### src/rtl/apb4_slave_mem_pkg.sv
// Shared definitions for the APB4 slave memory: default widths, FSM states
// and the byte-lane helper used to size PSTRB.
package apb4_package;

  localparam int DEFAULT_ADDR_WIDTH  = 8;
  localparam int DEFAULT_DATA_WIDTH  = 32;
  localparam int DEFAULT_DEPTH       = 16;
  localparam int DEFAULT_WAIT_CYCLES = 0;
  localparam int DEFAULT_ERR_WIDTH   = 8;
  localparam int WAIT_CTR_WIDTH      = 4;

  typedef enum logic [1:0] {
    IDLE   = 2'd0,
    SETUP  = 2'd1,
    ACCESS = 2'd2
  } apb_state_e;

  function automatic int strb_lanes(input int data_width);
    return data_width / 8;
  endfunction

endpackage

### src/rtl/apb4_wait_ctr.sv
// Wait-state counter: loaded at the start of a transfer, counts down to zero
// while the slave stretches the ACCESS phase.
module apb4_wait_ctr #(
  parameter int WIDTH = 4
) (
  input  logic             clk,
  input  logic             rst_n,
  input  logic             load,
  input  logic [WIDTH-1:0] load_value,
  input  logic             dec,
  output logic             zero
);

  logic [WIDTH-1:0] count;

  always_ff @(posedge clk or negedge rst_n) begin
    if (!rst_n) begin
      count <= '0;
    end else if (load) begin
      count <= load_value;
    end else if (dec && count != '0) begin
      count <= count - WIDTH'(1);
    end
  end

  assign zero = (count == '0);

endmodule

### src/rtl/apb4_slave_mem.sv
// APB4 slave backed by a flip-flop memory with configurable wait states,
// byte strobes, address error reporting and a saturating error counter.
module apb4_slave_mem
  import apb4_package::*;
#(
  parameter int ADDR_WIDTH  = DEFAULT_ADDR_WIDTH,
  parameter int DATA_WIDTH  = DEFAULT_DATA_WIDTH,
  parameter int DEPTH       = DEFAULT_DEPTH,
  parameter int WAIT_CYCLES = DEFAULT_WAIT_CYCLES,
  parameter int ERR_WIDTH   = DEFAULT_ERR_WIDTH
) (
  input  logic                    PCLK,
  input  logic                    PRESETn,
  input  logic                    PSEL,
  input  logic                    PENABLE,
  input  logic                    PWRITE,
  input  logic [ADDR_WIDTH-1:0]   PADDR,
  input  logic [DATA_WIDTH-1:0]   PWDATA,
  input  logic [DATA_WIDTH/8-1:0] PSTRB,
  output logic [DATA_WIDTH-1:0]   PRDATA,
  output logic                    PREADY,
  output logic                    PSLVERR,
  output logic [ERR_WIDTH-1:0]    err_count
);

  localparam int LANES      = strb_lanes(DATA_WIDTH);
  localparam int LANE_SHIFT = $clog2(LANES);
  localparam int IDX_WIDTH  = (DEPTH > 1) ? $clog2(DEPTH) : 1;

  apb_state_e            state;
  logic [ADDR_WIDTH-1:0] cap_addr;
  logic                  cap_write;
  logic [DATA_WIDTH-1:0] cap_wdata;
  logic [LANES-1:0]      cap_strb;
  logic [DATA_WIDTH-1:0] mem [DEPTH];

  logic                  wait_zero;
  logic [ADDR_WIDTH-1:0] word_index;
  logic [IDX_WIDTH-1:0]  mem_index;
  logic                  xfer_err;
  logic                  xfer_done;

  apb4_wait_ctr #(
    .WIDTH(WAIT_CTR_WIDTH)
  ) u_wait_ctr (
    .clk        (PCLK),
    .rst_n      (PRESETn),
    .load       (state == SETUP),
    .load_value (WAIT_CTR_WIDTH'(WAIT_CYCLES)),
    .dec        (state == ACCESS),
    .zero       (wait_zero)
  );

  // Decode works only on the captured transfer so outputs never see live bus inputs.
  assign word_index = cap_addr >> LANE_SHIFT;
  assign mem_index  = word_index[IDX_WIDTH-1:0];
  assign xfer_err   = ({1'b0, word_index} >= (ADDR_WIDTH+1)'(DEPTH)) ||
                      ((cap_addr & ADDR_WIDTH'(LANES - 1)) != '0);
  assign xfer_done  = (state == ACCESS) && wait_zero;

  assign PREADY  = xfer_done;
  assign PSLVERR = xfer_done && xfer_err;
  assign PRDATA  = (xfer_done && !cap_write && !xfer_err) ? mem[mem_index] : '0;

  always_ff @(posedge PCLK or negedge PRESETn) begin
    if (!PRESETn) begin
      state     <= IDLE;
      cap_addr  <= '0;
      cap_write <= 1'b0;
      cap_wdata <= '0;
      cap_strb  <= '0;
      err_count <= '0;
    end else begin
      case (state)
        IDLE: begin
          if (PSEL && !PENABLE) state <= SETUP;
        end
        SETUP: begin
          cap_addr  <= PADDR;
          cap_write <= PWRITE;
          cap_wdata <= PWDATA;
          cap_strb  <= PSTRB;
          state     <= ACCESS;
        end
        ACCESS: begin
          if (wait_zero) begin
            if (xfer_err && err_count != '1) err_count <= err_count + ERR_WIDTH'(1);
            state <= (PSEL && !PENABLE) ? SETUP : IDLE;
          end else if (!(PSEL && PENABLE)) begin
            // Master abandoned the transfer: drop it silently.
            state <= IDLE;
          end
        end
        default: state <= IDLE;
      endcase
    end
  end

  always_ff @(posedge PCLK or negedge PRESETn) begin
    if (!PRESETn) begin
      for (int i = 0; i < DEPTH; i++) mem[i] <= '0;
    end else if (xfer_done && cap_write && !xfer_err) begin
      for (int b = 0; b < LANES; b++) begin
        if (cap_strb[b]) mem[mem_index][8*b +: 8] <= cap_wdata[8*b +: 8];
      end
    end
  end

endmodule

### config.mk
export PLATFORM = ihp-sg13g2
export DESIGN_NAME = apb4_slave_mem
export DESIGN_NICKNAME = d
export VERILOG_FILES = /design/src/rtl/apb4_slave_mem_pkg.sv /design/src/rtl/apb4_wait_ctr.sv /design/src/rtl/apb4_slave_mem.sv
export SDC_FILE = /design/constraint.sdc
export NUM_CORES = 1
export LEC_CHECK = 0
export ABC_CLOCK_PERIOD_IN_PS = 2029
export BUFFER_PORTS_ARGS = -buffer_cell sg13g2_buf_1
export CORE_MARGIN = 24
export CORE_UTILIZATION = 60
export CTS_CLUSTER_DIAMETER = 120
export CTS_CLUSTER_SIZE = 6
export DETAILED_ROUTE_END_ITERATION = 12
export PLACE_DENSITY = 0.82
export SKIP_LAST_GASP = 1
export SYNTH_ARGS = -nofsm -noshare
export SYNTH_HDL_FRONTEND = slang
export SYNTH_SLANG_ARGS = --single-unit
### constraint.sdc
create_clock -name PCLK -period 2.03 [get_ports PCLK]
set_clock_uncertainty 0.1 [all_clocks]
set_input_delay 0.203 -clock PCLK [delete_from_list [all_inputs] [get_ports PCLK]]
set_output_delay 0.203 -clock PCLK [all_outputs]
set_load 0.03 [all_outputs]
**Word-level counts from Yosys, hierarchy flattened**

Cells that the tools add are included.

- Input bits: 49
- Flip-flop bits (word level): 571
- Word-level logic and storage cells: 86
- Memories: 0
- RAM bits: 0
- Output and inout bits: 42
- Bits in latches: 0
- Bits in read-only memories: 0

- Divide/modulo/power cells: 0
- Shift-type cells: 0
- Reductions and logical operators: 22
- Equal/unequal tests: 5
- Mux-type cells: 30
- $add $sub $neg: 2
- $lt $le $gt $ge: 3
- Multipliers: 0
- Bitwise logic cells: 1

Operator list:

| operator | count |
|---|---|
| 512-bit 2-to-1 mux | 7 |
| 512-bit bitwise mux | 4 |
| 32-bit demux with 4-bit select | 4 |
| 32-bit binary-select mux with 4-bit select | 1 |
| 32-bit 2-to-1 mux | 4 |
| 24-bit 2-to-1 mux | 1 |
| 16-bit 2-to-1 mux | 1 |
| 1-bit logical AND | 11 |
| 8-bit by 1-bit adder with 8-bit output (second input constant) | 1 |
| 4-bit 2-to-1 mux | 2 |
| 8-bit 2-to-1 mux | 1 |
| 8-bit != test (second input constant) | 1 |
| 8-bit nonzero test | 1 |
| 6-bit by 5-bit greater-or-equal comparator with 1-bit output (second input constant) | 1 |
| 2-bit 2-to-1 mux | 3 |
| 2-bit case mux with 3 select lines | 1 |
| 5-bit greater-or-equal comparator (second input constant) | 1 |
| 5-bit by 1-bit less-than comparator with 1-bit output (second input constant) | 1 |
| 4-bit inverter with 5-bit output | 1 |
| 4-bit logical NOT | 1 |
| 4-bit nonzero test | 1 |
| 4-bit by 1-bit subtractor with 4-bit output (second input constant) | 1 |
| 1-bit logical NOT | 3 |
| 3-bit != test (second input constant) | 1 |
| other kinds (9) | 9 |

**Logic depth before layout (Yosys ltp)**

Gate-level depths: netlist (run 1).

- Word-level depth: 16
- Gate-level depth with buffers: 9
- Depth with buffers taken out: 5

**Modules after synthesis**

From an unflattened synthesis (run 1), not the netlist that was laid out.

- Cells, all modules: 1762
- Area total of the unflattened synthesis: 48031.4 µm²

By module, submodules not included:

| module | sequential area each (µm²) | area an instance (µm²) | cells an instance | times used |
|---|---|---|---|---|
| apb4_slave_mem | 27776.6 | 47628.6 | 1738 | 1 |
| apb4_wait_ctr | 196.0 | 402.8 | 24 | 1 |

**Worst setup path after synthesis (run 1)**

Ideal clock, no wire load.

- Path kind: flip-flop to output port
- Start point: register u_wait_ctr.count[0]
- End point: output port PRDATA[10]
- Data required time: 1.727 ns
- Path buffers: 5
- Slack: 0.458 ns
- Data arrival time: 1.269 ns
- Cell stages (with the launch flop): 10
- Path through: dfrbpq_1 buf_8 or4_1 buf_8 nor4_2 buf_2 nand2b_2 buf_4 buf_8 o21ai_1

- Longest elaborated chain between the ends: 5

RTL lines:

| item | RTL line | source |
|---|---|---|
| start: declaration | apb4_wait_ctr.sv:14 | `logic [WIDTH-1:0] count;` |
| start signal: assignment | apb4_wait_ctr.sv:20 | `count <= load_value;` |
| start signal: assignment | apb4_wait_ctr.sv:22 | `count <= count - WIDTH'(1);` |
| 4-bit logical NOT | apb4_wait_ctr.sv:26 | `assign zero = (count == '0);` |
| 1-bit logical AND | apb4_slave_mem.sv:59 | `assign xfer_done = (state == ACCESS) && wait_zero;` |
| 1-bit logical AND (2 in a row) | apb4_slave_mem.sv:63 | `assign PRDATA = (xfer_done && !cap_write && !xfer_err) ? mem[mem_index] : '0;` |
| 32-bit 2-to-1 mux | apb4_slave_mem.sv:63 |  |
| end: declaration | apb4_slave_mem.sv:20 | `output logic [DATA_WIDTH-1:0] PRDATA,` |

No other way between the ends.

**Worst setup path in the final report (run 1)**

- Start point: register cap_addr[1]
- End point: output port PRDATA[29]

- Longest elaborated chain between the ends: 5

RTL lines:

| item | RTL line | source |
|---|---|---|
| start: declaration | apb4_slave_mem.sv:31 | `logic [ADDR_WIDTH-1:0] cap_addr;` |
| start signal: assignment | apb4_slave_mem.sv:68 | `cap_addr <= '0;` |
| start signal: assignment | apb4_slave_mem.sv:79 | `cap_addr <= PADDR;` |
| 8-bit nonzero test | apb4_slave_mem.sv:58 | `((cap_addr & ADDR_WIDTH'(LANES - 1)) != '0);` |
| 1-bit logical OR | apb4_slave_mem.sv:57 | `assign xfer_err = ({1'b0, word_index} >= (ADDR_WIDTH+1)'(DEPTH)) \|\|` |
| 1-bit logical NOT | apb4_slave_mem.sv:63 |  |
| 1-bit logical AND | apb4_slave_mem.sv:63 |  |
| 32-bit 2-to-1 mux | apb4_slave_mem.sv:63 |  |

No other way between the ends.

==> results of run 1 <==
[per-stage QoR]
step / utilization (%) / setup WS (ns) / area [um^2]
floorplan: - / 0.458 / 49200
finish: 69.5 / 0.0699 / 56400
global placement: 61.8 / 0.238 / 50100
CTS: 69.2 / 0.000836 / 56200
detailed placement: 61.8 / 0.184 / 50100
global route: 69.5 / -0.0425 / 56400
[layer usage]
metal   GRT usage (%)  part of all wire [%]  vias up
Metal4          0.118                   2.5        5
Metal2           25.2                    53     7790
Metal3           16.5                    45      333
Metal1              -                     -     7919
Metal5              0                 0.015        -
[worst min-delay path, delay by kind of cell, from the launching register on]
kind            cells  cell delay (ns)
compound gates      2             0.08
flops               1             0.19
[cells in the final DEF (no fill, tap or decap), types with 2 or more instances in the layout]
master | synthesis | routed
a21oi_1 | 41 | 41
a22oi_1 | 2 | 2
and2_1 | 8 | 8
buf_1 | 99 | 300
buf_16 | 3 | 114
buf_2 | 34 | 98
buf_4 | 64 | 20
buf_8 | 29 | 26
dfrbpq_1 | 571 | 563
dfrbpq_2 | 0 | 8
dlygate4sd3_1 | 0 | 48
inv_1 | 3 | 4
mux2_1 | 591 | 591
mux4_1 | 128 | 128
nand2_1 | 27 | 27
nand2_2 | 9 | 9
nand2b_1 | 8 | 8
nand3_1 | 39 | 39
nand4_1 | 11 | 11
nor2_1 | 18 | 18
nor2b_1 | 39 | 39
nor2b_2 | 2 | 2
nor3_1 | 3 | 3
nor3_2 | 26 | 26
nor4_2 | 3 | 3
o21ai_1 | 36 | 36
or2_1 | 4 | 4
or3_1 | 3 | 3
or4_1 | 2 | 2
[cell type report]
type | instances | area share (%)
flip-flops and latches | 571 | 49.6
inverters | 3 | 0.0290
multi-input cells | 1006 | 32.7
clock inverters | 2 | 0.0290
clock buffers | 113 | 9.09
repair buffers | 493 | 8.51
[flip-flops by register name, indices dropped and copies added, names as in the netlist]
| register | count |
|---|---|
| cap_wdata | 32 |
| state | 2 |
| mem | 512 |
| err_count | 8 |
| cap_write | 1 |
| cap_strb | 4 |
| cap_addr | 8 |
| u_wait_ctr.count | 4 |
[timing repair]
item	CTS	global route
resized for setup	34	40
setup buffers	3	9
pin swaps	0	7
hold buffers	48	0
endpoints found under the hold margin	47	0
setup endpoints to repair	32	32
cloned	0	0
[power by group]
group | switching, W | internal (W)
Clock | 0.00360 | 0.00807
Sequential | 0.000252 | 0.0158
Combinational | 0.00136 | 0.00174
Total | 0.00521 | 0.0256
[path summary, 6_finish.rpt]
check,depth (start not counted),to
worst max-delay path,7,PRDATA[29]
max in group asynchronous,5,mem[131]
worst max register to register,8,mem[357]
worst min-delay path,2,err_count[1]
worst min register to register,2,err_count[1]
min in group asynchronous,2,mem[398]
[kinds of logic after synthesis]
| family | Yosys count |
|---|---|
| AOI/OAI and AO/OA | 80 |
| and+or+nand+nor | 206 |
| DFF | 571 |
| buffers and inverters | 232 |
| muxes | 720 |
==> flow_metrics.tcl, run 1 <==
set metrics [dict create \
    ys_types 33 \
    path_class "reg2out" \
    cp_top_family "simple AND/OR/NAND/NOR gates" \
    grt_pass1_wl_um 135000 \
    period_minus_slack_ns 1.96 \
    tightest_slew_ns 0.542 \
    relSlewSlack_pct 78.4 \
    synth-simple-area-share_pct 4.26 \
    end_kind "primary output" \
    leakagePower_nw 2060 \
    grt_pass1_vias 17700 \
    fillers 3078 \
    final.setup.tns_ns 0 \
    num_tap_cells 0 \
    synth_ff_type "dfrbpq_1" \
    holdWs_ns 0.209 \
    post_drt_wl_per_cell_um 40.6 \
    layout-drive-gt1-share_pct 14.2 \
    hold_viol 0 \
    die_h_um 334 \
    wl_metal2_um 47000 \
    vdd.ir_drop.worst_mv 10.5 \
    cts_buffer_depth 3 \
    grt_start_max_net_pins 17 \
    path_max_fanout 8 \
    htree_levels 4 \
    syn-num-nets 1858 \
    first_pass_iters 5 \
    seq_area_frac_synth_pct 56.8 \
    path_buf_inv 3 \
    antennaDiodeCount 0 \
    clock_latency_ns 0.33 \
    avgSynthCellArea_um2 27.2 \
    critical-path-max-stage-delay_ns 0.27 \
    startpoint "cap_addr[1]" \
    grt_antenna_before_repair 0 \
    rows 75 \
    yosysMostFrequentCell "mux2_1" \
    synth_comb_area_leader "multiplexers" \
    grt_setup_unrepaired "yes" \
    cp-start-kind "register" \
    rr_startpoint "u_wait_ctr.count[0]" \
    drv_fanout 1 \
    nets 2237 \
    wl_metal4_um 2190 \
    drc_errors 0 \
    drt_iter0_markers 787 \
    arrival_ns 1.66 \
    synth_top_area_share_pct 56.8 \
    finalMaxSlewViolations 0 \
    syn_area_um2 49200 \
    port_buffers 90 \
    multiInputGateArea_um2 18400 \
    start_util_pct 60.7 \
    setup_viol_count_final 0 \
    dp.cells 2013 \
    synth-compound-area-share_pct 1.49 \
    cts.reportedPaths.clkPinSlew_ns 0.02 \
    synth_mux_area_share_pct 31.7 \
    post-route-period-util_pct 96.6 \
    dieWidth_um 334 \
    routed-wl-metal3_um 39500 \
    powerDensity_nw_per_um2 546 \
    status "complete, but fails checks" \
    critPathSlowestCell "or4_1" \
    dr_total_vias 16000 \
    grt_use_total_pct 10.2 \
    numCtsBuffers 113 \
    dp_hpwl_um 61900 \
    postRouteAntennaNets 0 \
    hp-class "reg2reg" \
    max_freq_mhz 510 \
    min_from "err_count[1]" \
    path_cells "or4_1 > nor4_2 > buf_8 > buf_16 > nand3_1 > o21ai_1 > buf_2" \
    final_cells 2188 \
    gp_congestion 0.493 \
    cts_sinks 571 \
    violations "fanout limit" \
    cts-root-buf "buf_16" \
    cts_tree "done" \
    ys_warn_count 1 \
    synthToLayoutAreaGrowth_pct 14.6 \
    synth_top_area_cell "dfrbpq_1" \
    fp.dieArea_um2 112000 \
    max_cap_viol_count 0 \
    ys_ff_latch 571 \
    design.core.area_um2 81100 \
    grt-ovfl-total 0 \
    synthXorXnorAreaFrac_pct 0 \
    synthCells 1809 \
    pin_count 91 \
    r2r_slack_ns 0.18 \
    routed_wl_um 88700 \
    synthTopCellsByCount "mux2_1, dfrbpq_1, mux4_1" \
    synthTopCellsByArea "dfrbpq_1, mux2_1, mux4_1, buf_4, buf_1" \
    ff_latch_area_um2 28000 \
    p_total_w 0.0308 \
    crit_required_ns 1.73 \
    drt-vias-per-instance 7.33 \
]
(Power assumes the default switching activity.)
==> run 2: changes to the inputs <==
Settings changed: CORE_UTILIZATION 60 to 45, PLACE_DENSITY 0.82 to 0.64, SETUP_SLACK_MARGIN set to 0.1.
==> flow_metrics.tcl, run 2 (synthesis results as in run 1) <==
set metrics [dict create \
    multiInputGateArea_um2 18500 \
    tightest_slew_ns 0.372 \
    htree_levels 4 \
    power_frac_seq_pct 51.9 \
    dieWidth_um 379 \
    critPathSlowestCell "or4_1" \
    finalMaxSlewViolations 0 \
    nets 2247 \
    first_pass_iters 4 \
    layout-drive-gt1-share_pct 16.1 \
    relSlewSlack_pct 85.2 \
    vdd.ir_drop.worst_mv 5.04 \
    drt_iter0_markers 819 \
    drt-vias-per-instance 7.04 \
    post-route-period-util_pct 96.9 \
    fp.dieArea_um2 143000 \
    start_util_pct 45.8 \
    die_h_um 379 \
    max_freq_mhz 508 \
    max_cap_viol_count 0 \
    crit_required_ns 1.73 \
    cp-start-kind "register" \
    cts_tree "done" \
    busiest_layer "Metal2" \
    grt_antenna_before_repair 0 \
    postRouteAntennaNets 0 \
    antennaDiodeCount 0 \
    reg.largest.list "mem: 512 flops, cap_wdata: 32 flops" \
    clock_latency_ns 0.35 \
    routed_wl_um 89700 \
    power_frac_clock_pct 38.0 \
    path_class "reg2out" \
    num_tap_cells 0 \
    numCtsBuffers 113 \
    violations "fanout limit" \
    regMostFlops "mem" \
    cts_sinks 571 \
    switching_share_pct 17.0 \
    leakagePower_nw 3640 \
    dp_hpwl_um 62900 \
    drv_fanout 1 \
    metal3_usage_pct 14.2 \
    grt-ovfl-total 0 \
    grt_setup_unrepaired "yes" \
    cts.reportedPaths.clkPinSlew_ns 0.02 \
    arrival_ns 1.66 \
    design.core.area_um2 107000 \
    rows 86 \
    drc_errors 0 \
    final_common_cell "mux2_1" \
    largest_reg_flops 512 \
    use_metal2_pct 19.0 \
    hold_viol 0 \
    grt_pass1_wl_um 136000 \
    hp-class "reg2reg" \
    path_max_fanout 6 \
    post_drt_wl_per_cell_um 40.8 \
    fillers 5268 \
    pin_count 91 \
    end_kind "primary output" \
    gp_congestion 0.495 \
    power.internal_w 0.0256 \
    dr_total_vias 15500 \
    switching_power_w 0.00524 \
    status "complete, but fails checks" \
    crit_path_frequent_cell "buf_8" \
    grt_use_metal4_pct 0.00294 \
    synthToLayoutAreaGrowth_pct 15.5 \
    port_buffers 90 \
    cts-root-buf "buf_16" \
    final.setup.tns_ns 0 \
    powerDensity_nw_per_um2 542 \
    ff_latch_area_um2 28000 \
    final_cell_mix "mux2_1, dfrbpq_1, buf_1, mux4_1, buf_2" \
    design_area_um2 56900 \
    path_cells "or4_1 > nor4_2 > buf_4 > nand2b_2 > buf_8 > buf_8 > buf_8 > o21ai_1 > buf_2" \
    setup_viol_count_final 0 \
    placed_cell_area_um2 50200 \
    grt_pass1_vias 17700 \
    p_comb_share_pct 10.1 \
    cts_buffer_depth 3 \
    period_minus_slack_ns 1.97 \
    critical-path-max-stage-delay_ns 0.23 \
    grt_use_total_pct 8.19 \
    grt_start_max_net_pins 17 \
]
-- run 2: cell types whose count changed in the layout (fill, tap and decap cells not counted), moves of 2 or more --
cell / change
buf_2: +26
a21oi_2: +2
buf_1: -29
a21oi_1: -2
buf_16: +7
buf_4: +4
buf_8: +2
-- run 2: critical path: cells and delay by family, from the launching register on --
kind | cells | cell delay (ns)
DFF | 1 | 0.21
buffers and inverters | 5 | 0.56
and+or+nand+nor | 3 | 0.43
AOI/OAI and AO/OA | 1 | 0.12
-- run 2: per-layer routing --
metal / wire length [um] / part of all wire [%]
Metal2: 46600 / 52
Metal5: 0 / 0
Metal4: 825 / 0.92
Metal3: 42400 / 47
-- run 2: through the flow --
| step | total power [W] | hold WS [ns] | util [%] | worst slack, ns | std cells |
|---|---|---|---|---|---|
| after detailed placement | 0.0191 | 0.205 | 46.7 | 0.176 | 2015 |
| after global placement | 0.0191 | 0.196 | 46.7 | 0.168 | 2015 |
| after CTS | 0.0309 | 0.210 | 52.7 | 0.00207 | 2193 |
| after global routing | 0.0316 | 0.200 | 53.0 | -0.117 | 2198 |
| final | 0.0308 | 0.213 | 53.0 | 0.0625 | 2198 |
| after floorplan | 0.0183 | 0.185 | - | 0.458 | 1809 |
-- run 2: cell type report --
cell class | instances | share of cell area, %
Timing Repair Buffer | 503 | 9.23
Multi-Input combinational cell | 1006 | 32.5
Inverter | 3 | 0.0287
Clock buffer | 113 | 9.01
Clock inverter | 2 | 0.0287
Sequential cell | 571 | 49.2
-- run 2: worst paths after layout --
path / start / cells after the start / end / slack (ns)
min: mem[428] / 1 / mem[428] / 0.21
max: u_wait_ctr.count[2] / 9 / PRDATA[7] / 0.06
min reg2reg: mem[428] / 1 / mem[428] / 0.21
max reg2reg: u_wait_ctr.count[2] / 9 / mem[382] / 0.20
min in group asynchronous: PRESETn / 2 / mem[316] / 0.29
max in group asynchronous: PRESETn / 5 / mem[486] / 0.99
-- run 2: repair_timing --
action                     in CTS  in global routing
hold endpoints to repair       47                  0
setup buffers                  15                  5
setup endpoints to repair      33                118
gates cloned                    0                  0
pin swaps                      31                  9
gates resized for setup        93                 23
hold buffers                   48                  0
-- run 2: power groups by stage --
| stage | Combinational [W] | Clock, W | Sequential, W |
|---|---|---|---|
| final | 0.00312 | 0.0117 | 0.0160 |
| after global routing | 0.00331 | 0.0122 | 0.0160 |
| after CTS | 0.00313 | 0.0118 | 0.0160 |
| after detailed placement | 0.00301 | 0 | 0.0161 |
| after global placement | 0.00299 | 0 | 0.0161 |
| after floorplan | 0.00230 | 0 | 0.0160 |
==> run 3: changes to the inputs <==
Settings changed: ABC_CLOCK_PERIOD_IN_PS 2029 to 2300, BUFFER_PORTS_ARGS -buffer_cell sg13g2_buf_1 to unset, DONT_BUFFER_PORTS set to 1, PLACE_DENSITY 0.64 to 0.63.
Clock period 2.03 ns to 2.3 ns, I/O delays scaled along.
==> flow_metrics.tcl, run 3 (synthesis results as in run 1) <==
set metrics [dict create \
    cts_buffer_depth 3 \
    hp-class "in2async" \
    arrival_ns 1.79 \
    port_buffers 0 \
    final.setup.tns_ns 0 \
    p_total_w 0.0271 \
    final_common_cell "mux2_1" \
    path_cells "buf_16" \
    pin_count 91 \
    max_freq_mhz 466 \
    path_max_fanout 535 \
    fp.dieArea_um2 143000 \
    num_tap_cells 0 \
    period_minus_slack_ns 2.15 \
    antennaDiodeCount 0 \
    powerDensity_nw_per_um2 493 \
    grt_start_max_net_pins 572 \
    grt_pass1_vias 16700 \
    path_buf_inv 1 \
    cts-root-buf "buf_16" \
    die_h_um 379 \
    final_cell_mix "mux2_1, dfrbpq_1, buf_1, mux4_1, buf_16" \
    grt_use_total_pct 7.89 \
    fin_util_pct 51.2 \
    design.core.area_um2 107000 \
    drv_fanout 3 \
    dr_total_vias 14700 \
    violations "fanout limit, slew limit" \
    grt_setup_unrepaired "no" \
    grt_antenna_before_repair 0 \
    regMostFlops "mem" \
    drc_errors 0 \
    setup_viol_count_final 0 \
    start_util_pct 45.8 \
    post-route-period-util_pct 93.3 \
    cp-start-kind "primary input" \
    max_cap_viol_count 0 \
    cts_tree "done" \
    synthToLayoutAreaGrowth_pct 11.6 \
    nets 2057 \
    cts.reportedPaths.clkPinSlew_ns 0.02 \
    htree_levels 4 \
    tightest_slew_ns 2.73 \
    crit_required_ns 1.94 \
    routed_wl_um 86600 \
    rows 86 \
    status "complete, but fails checks" \
    fillers 5355 \
    drt-vias-per-instance 7.34 \
    gp_congestion 0.493 \
    hold_viol 0 \
    dieWidth_um 379 \
    holdWs_ns 0.181 \
    placed_cell_area_um2 48600 \
    first_pass_iters 4 \
    critPathSlowestCell "buf_16" \
    leakagePower_nw 3740 \
    cp_top_family "buffers and inverters" \
    vdd.ir_drop.worst_mv 7.23 \
    cts_sinks 571 \
    clock_latency_ns 0.35 \
    design_area_um2 54900 \
    layout-drive-gt1-share_pct 13.4 \
    grt-ovfl-total 0 \
    relSlewSlack_pct -9.06 \
    reg.largest.list "mem: 512 flops, cap_wdata: 32 flops" \
    dp_hpwl_um 56800 \
    rr_startpoint "u_wait_ctr.count[0]" \
    postRouteAntennaNets 0 \
    finalMaxSlewViolations 186 \
    critical-path-max-stage-delay_ns 0.19 \
    startpoint "PRESETn" \
    post_drt_wl_per_cell_um 43.1 \
    drt_iter0_markers 632 \
    grt_pass1_wl_um 130000 \
    path_class "in2async" \
    end_kind "asynchronous set/reset pin" \
    largest_reg_flops 512 \
    numCtsBuffers 113 \
]
==> run 3: cell types whose count changed in the layout (fill, tap and decap cells not counted), sizes merged <==
cell / before / now
buf: 568 / 377
dlygate4sd3: 48 / 49
==> run 3: layout make-up <==
type | instances | area (um^2) | share of cell area, %
Clock buffer | 113 | 5130 | 9.33
Timing Repair Buffer | 313 | 3350 | 6.09
Multi-Input combinational cell | 1006 | 18400 | 33.6
Inverter | 3 | 16.3 | 0.0297
Sequential cell | 571 | 28000 | 50.9
Clock inverter | 2 | 16.3 | 0.0297
==> run 3: worst register-to-register path: stages, from the launching register on <==
cell and delay [ns]:
dfrbpq_1 0.23, nor4_2 0.37, nand4_1 0.43, nor3_2 0.16
buf_1 0.34, mux2_1 0.24
==> run 3: report_power, final <==
group | switching [W] | internal [W]
combinational | 0.00110 | 0.00143
sequential | 0.000251 | 0.0140
clock | 0.00320 | 0.00712
==> run 3: what timing repair did <==
| item | 4_1_cts | 5_1_grt |
|---|---|---|
| hold buffers | 48 | 2 |
| setup buffers | 5 | 5 |
| hold endpoints to repair | 47 | 36 |
| gates resized for setup | 17 | 39 |
| cloned | 0 | 0 |
| endpoints found under the setup margin | 30 | 398 |
| pin swaps | 7 | 9 |
==> run 3: path summary, 6_finish.rpt <==
| path | end | slack, ns | depth (start not counted) |
|---|---|---|---|
| hold reg to reg | u_wait_ctr.count[3] | 0.21 | 2 |
| setup / recovery | err_count[5] | 0.15 | 1 |
| setup reg to reg | mem[9] | 0.31 | 5 |
| max in group PCLK | PRDATA[0] | 0.22 | 8 |
| hold / removal | mem[188] | 0.18 | 1 |
| min in group PCLK | u_wait_ctr.count[3] | 0.21 | 2 |
==> run 3: stage by stage <==
step | instances | setup slack, ns
final | 2008 | 0.153
after global routing | 2008 | 0.0755
after CTS | 2000 | 0.0970
after detailed placement | 1832 | 0.331
after global placement | 1832 | 0.341
after floorplan | 1809 | 0.701
==> run 3: metal layers <==
layer   up-vias  wire [um]  part of all wire (%)  GRT usage (%)
Metal2     7055      43400                    50           17.9
Metal3      128      41900                    48           13.9
Metal1     7549          -                     -              -
Metal5        -          0                     0              0
Metal4        0       1410                   1.6          0.129
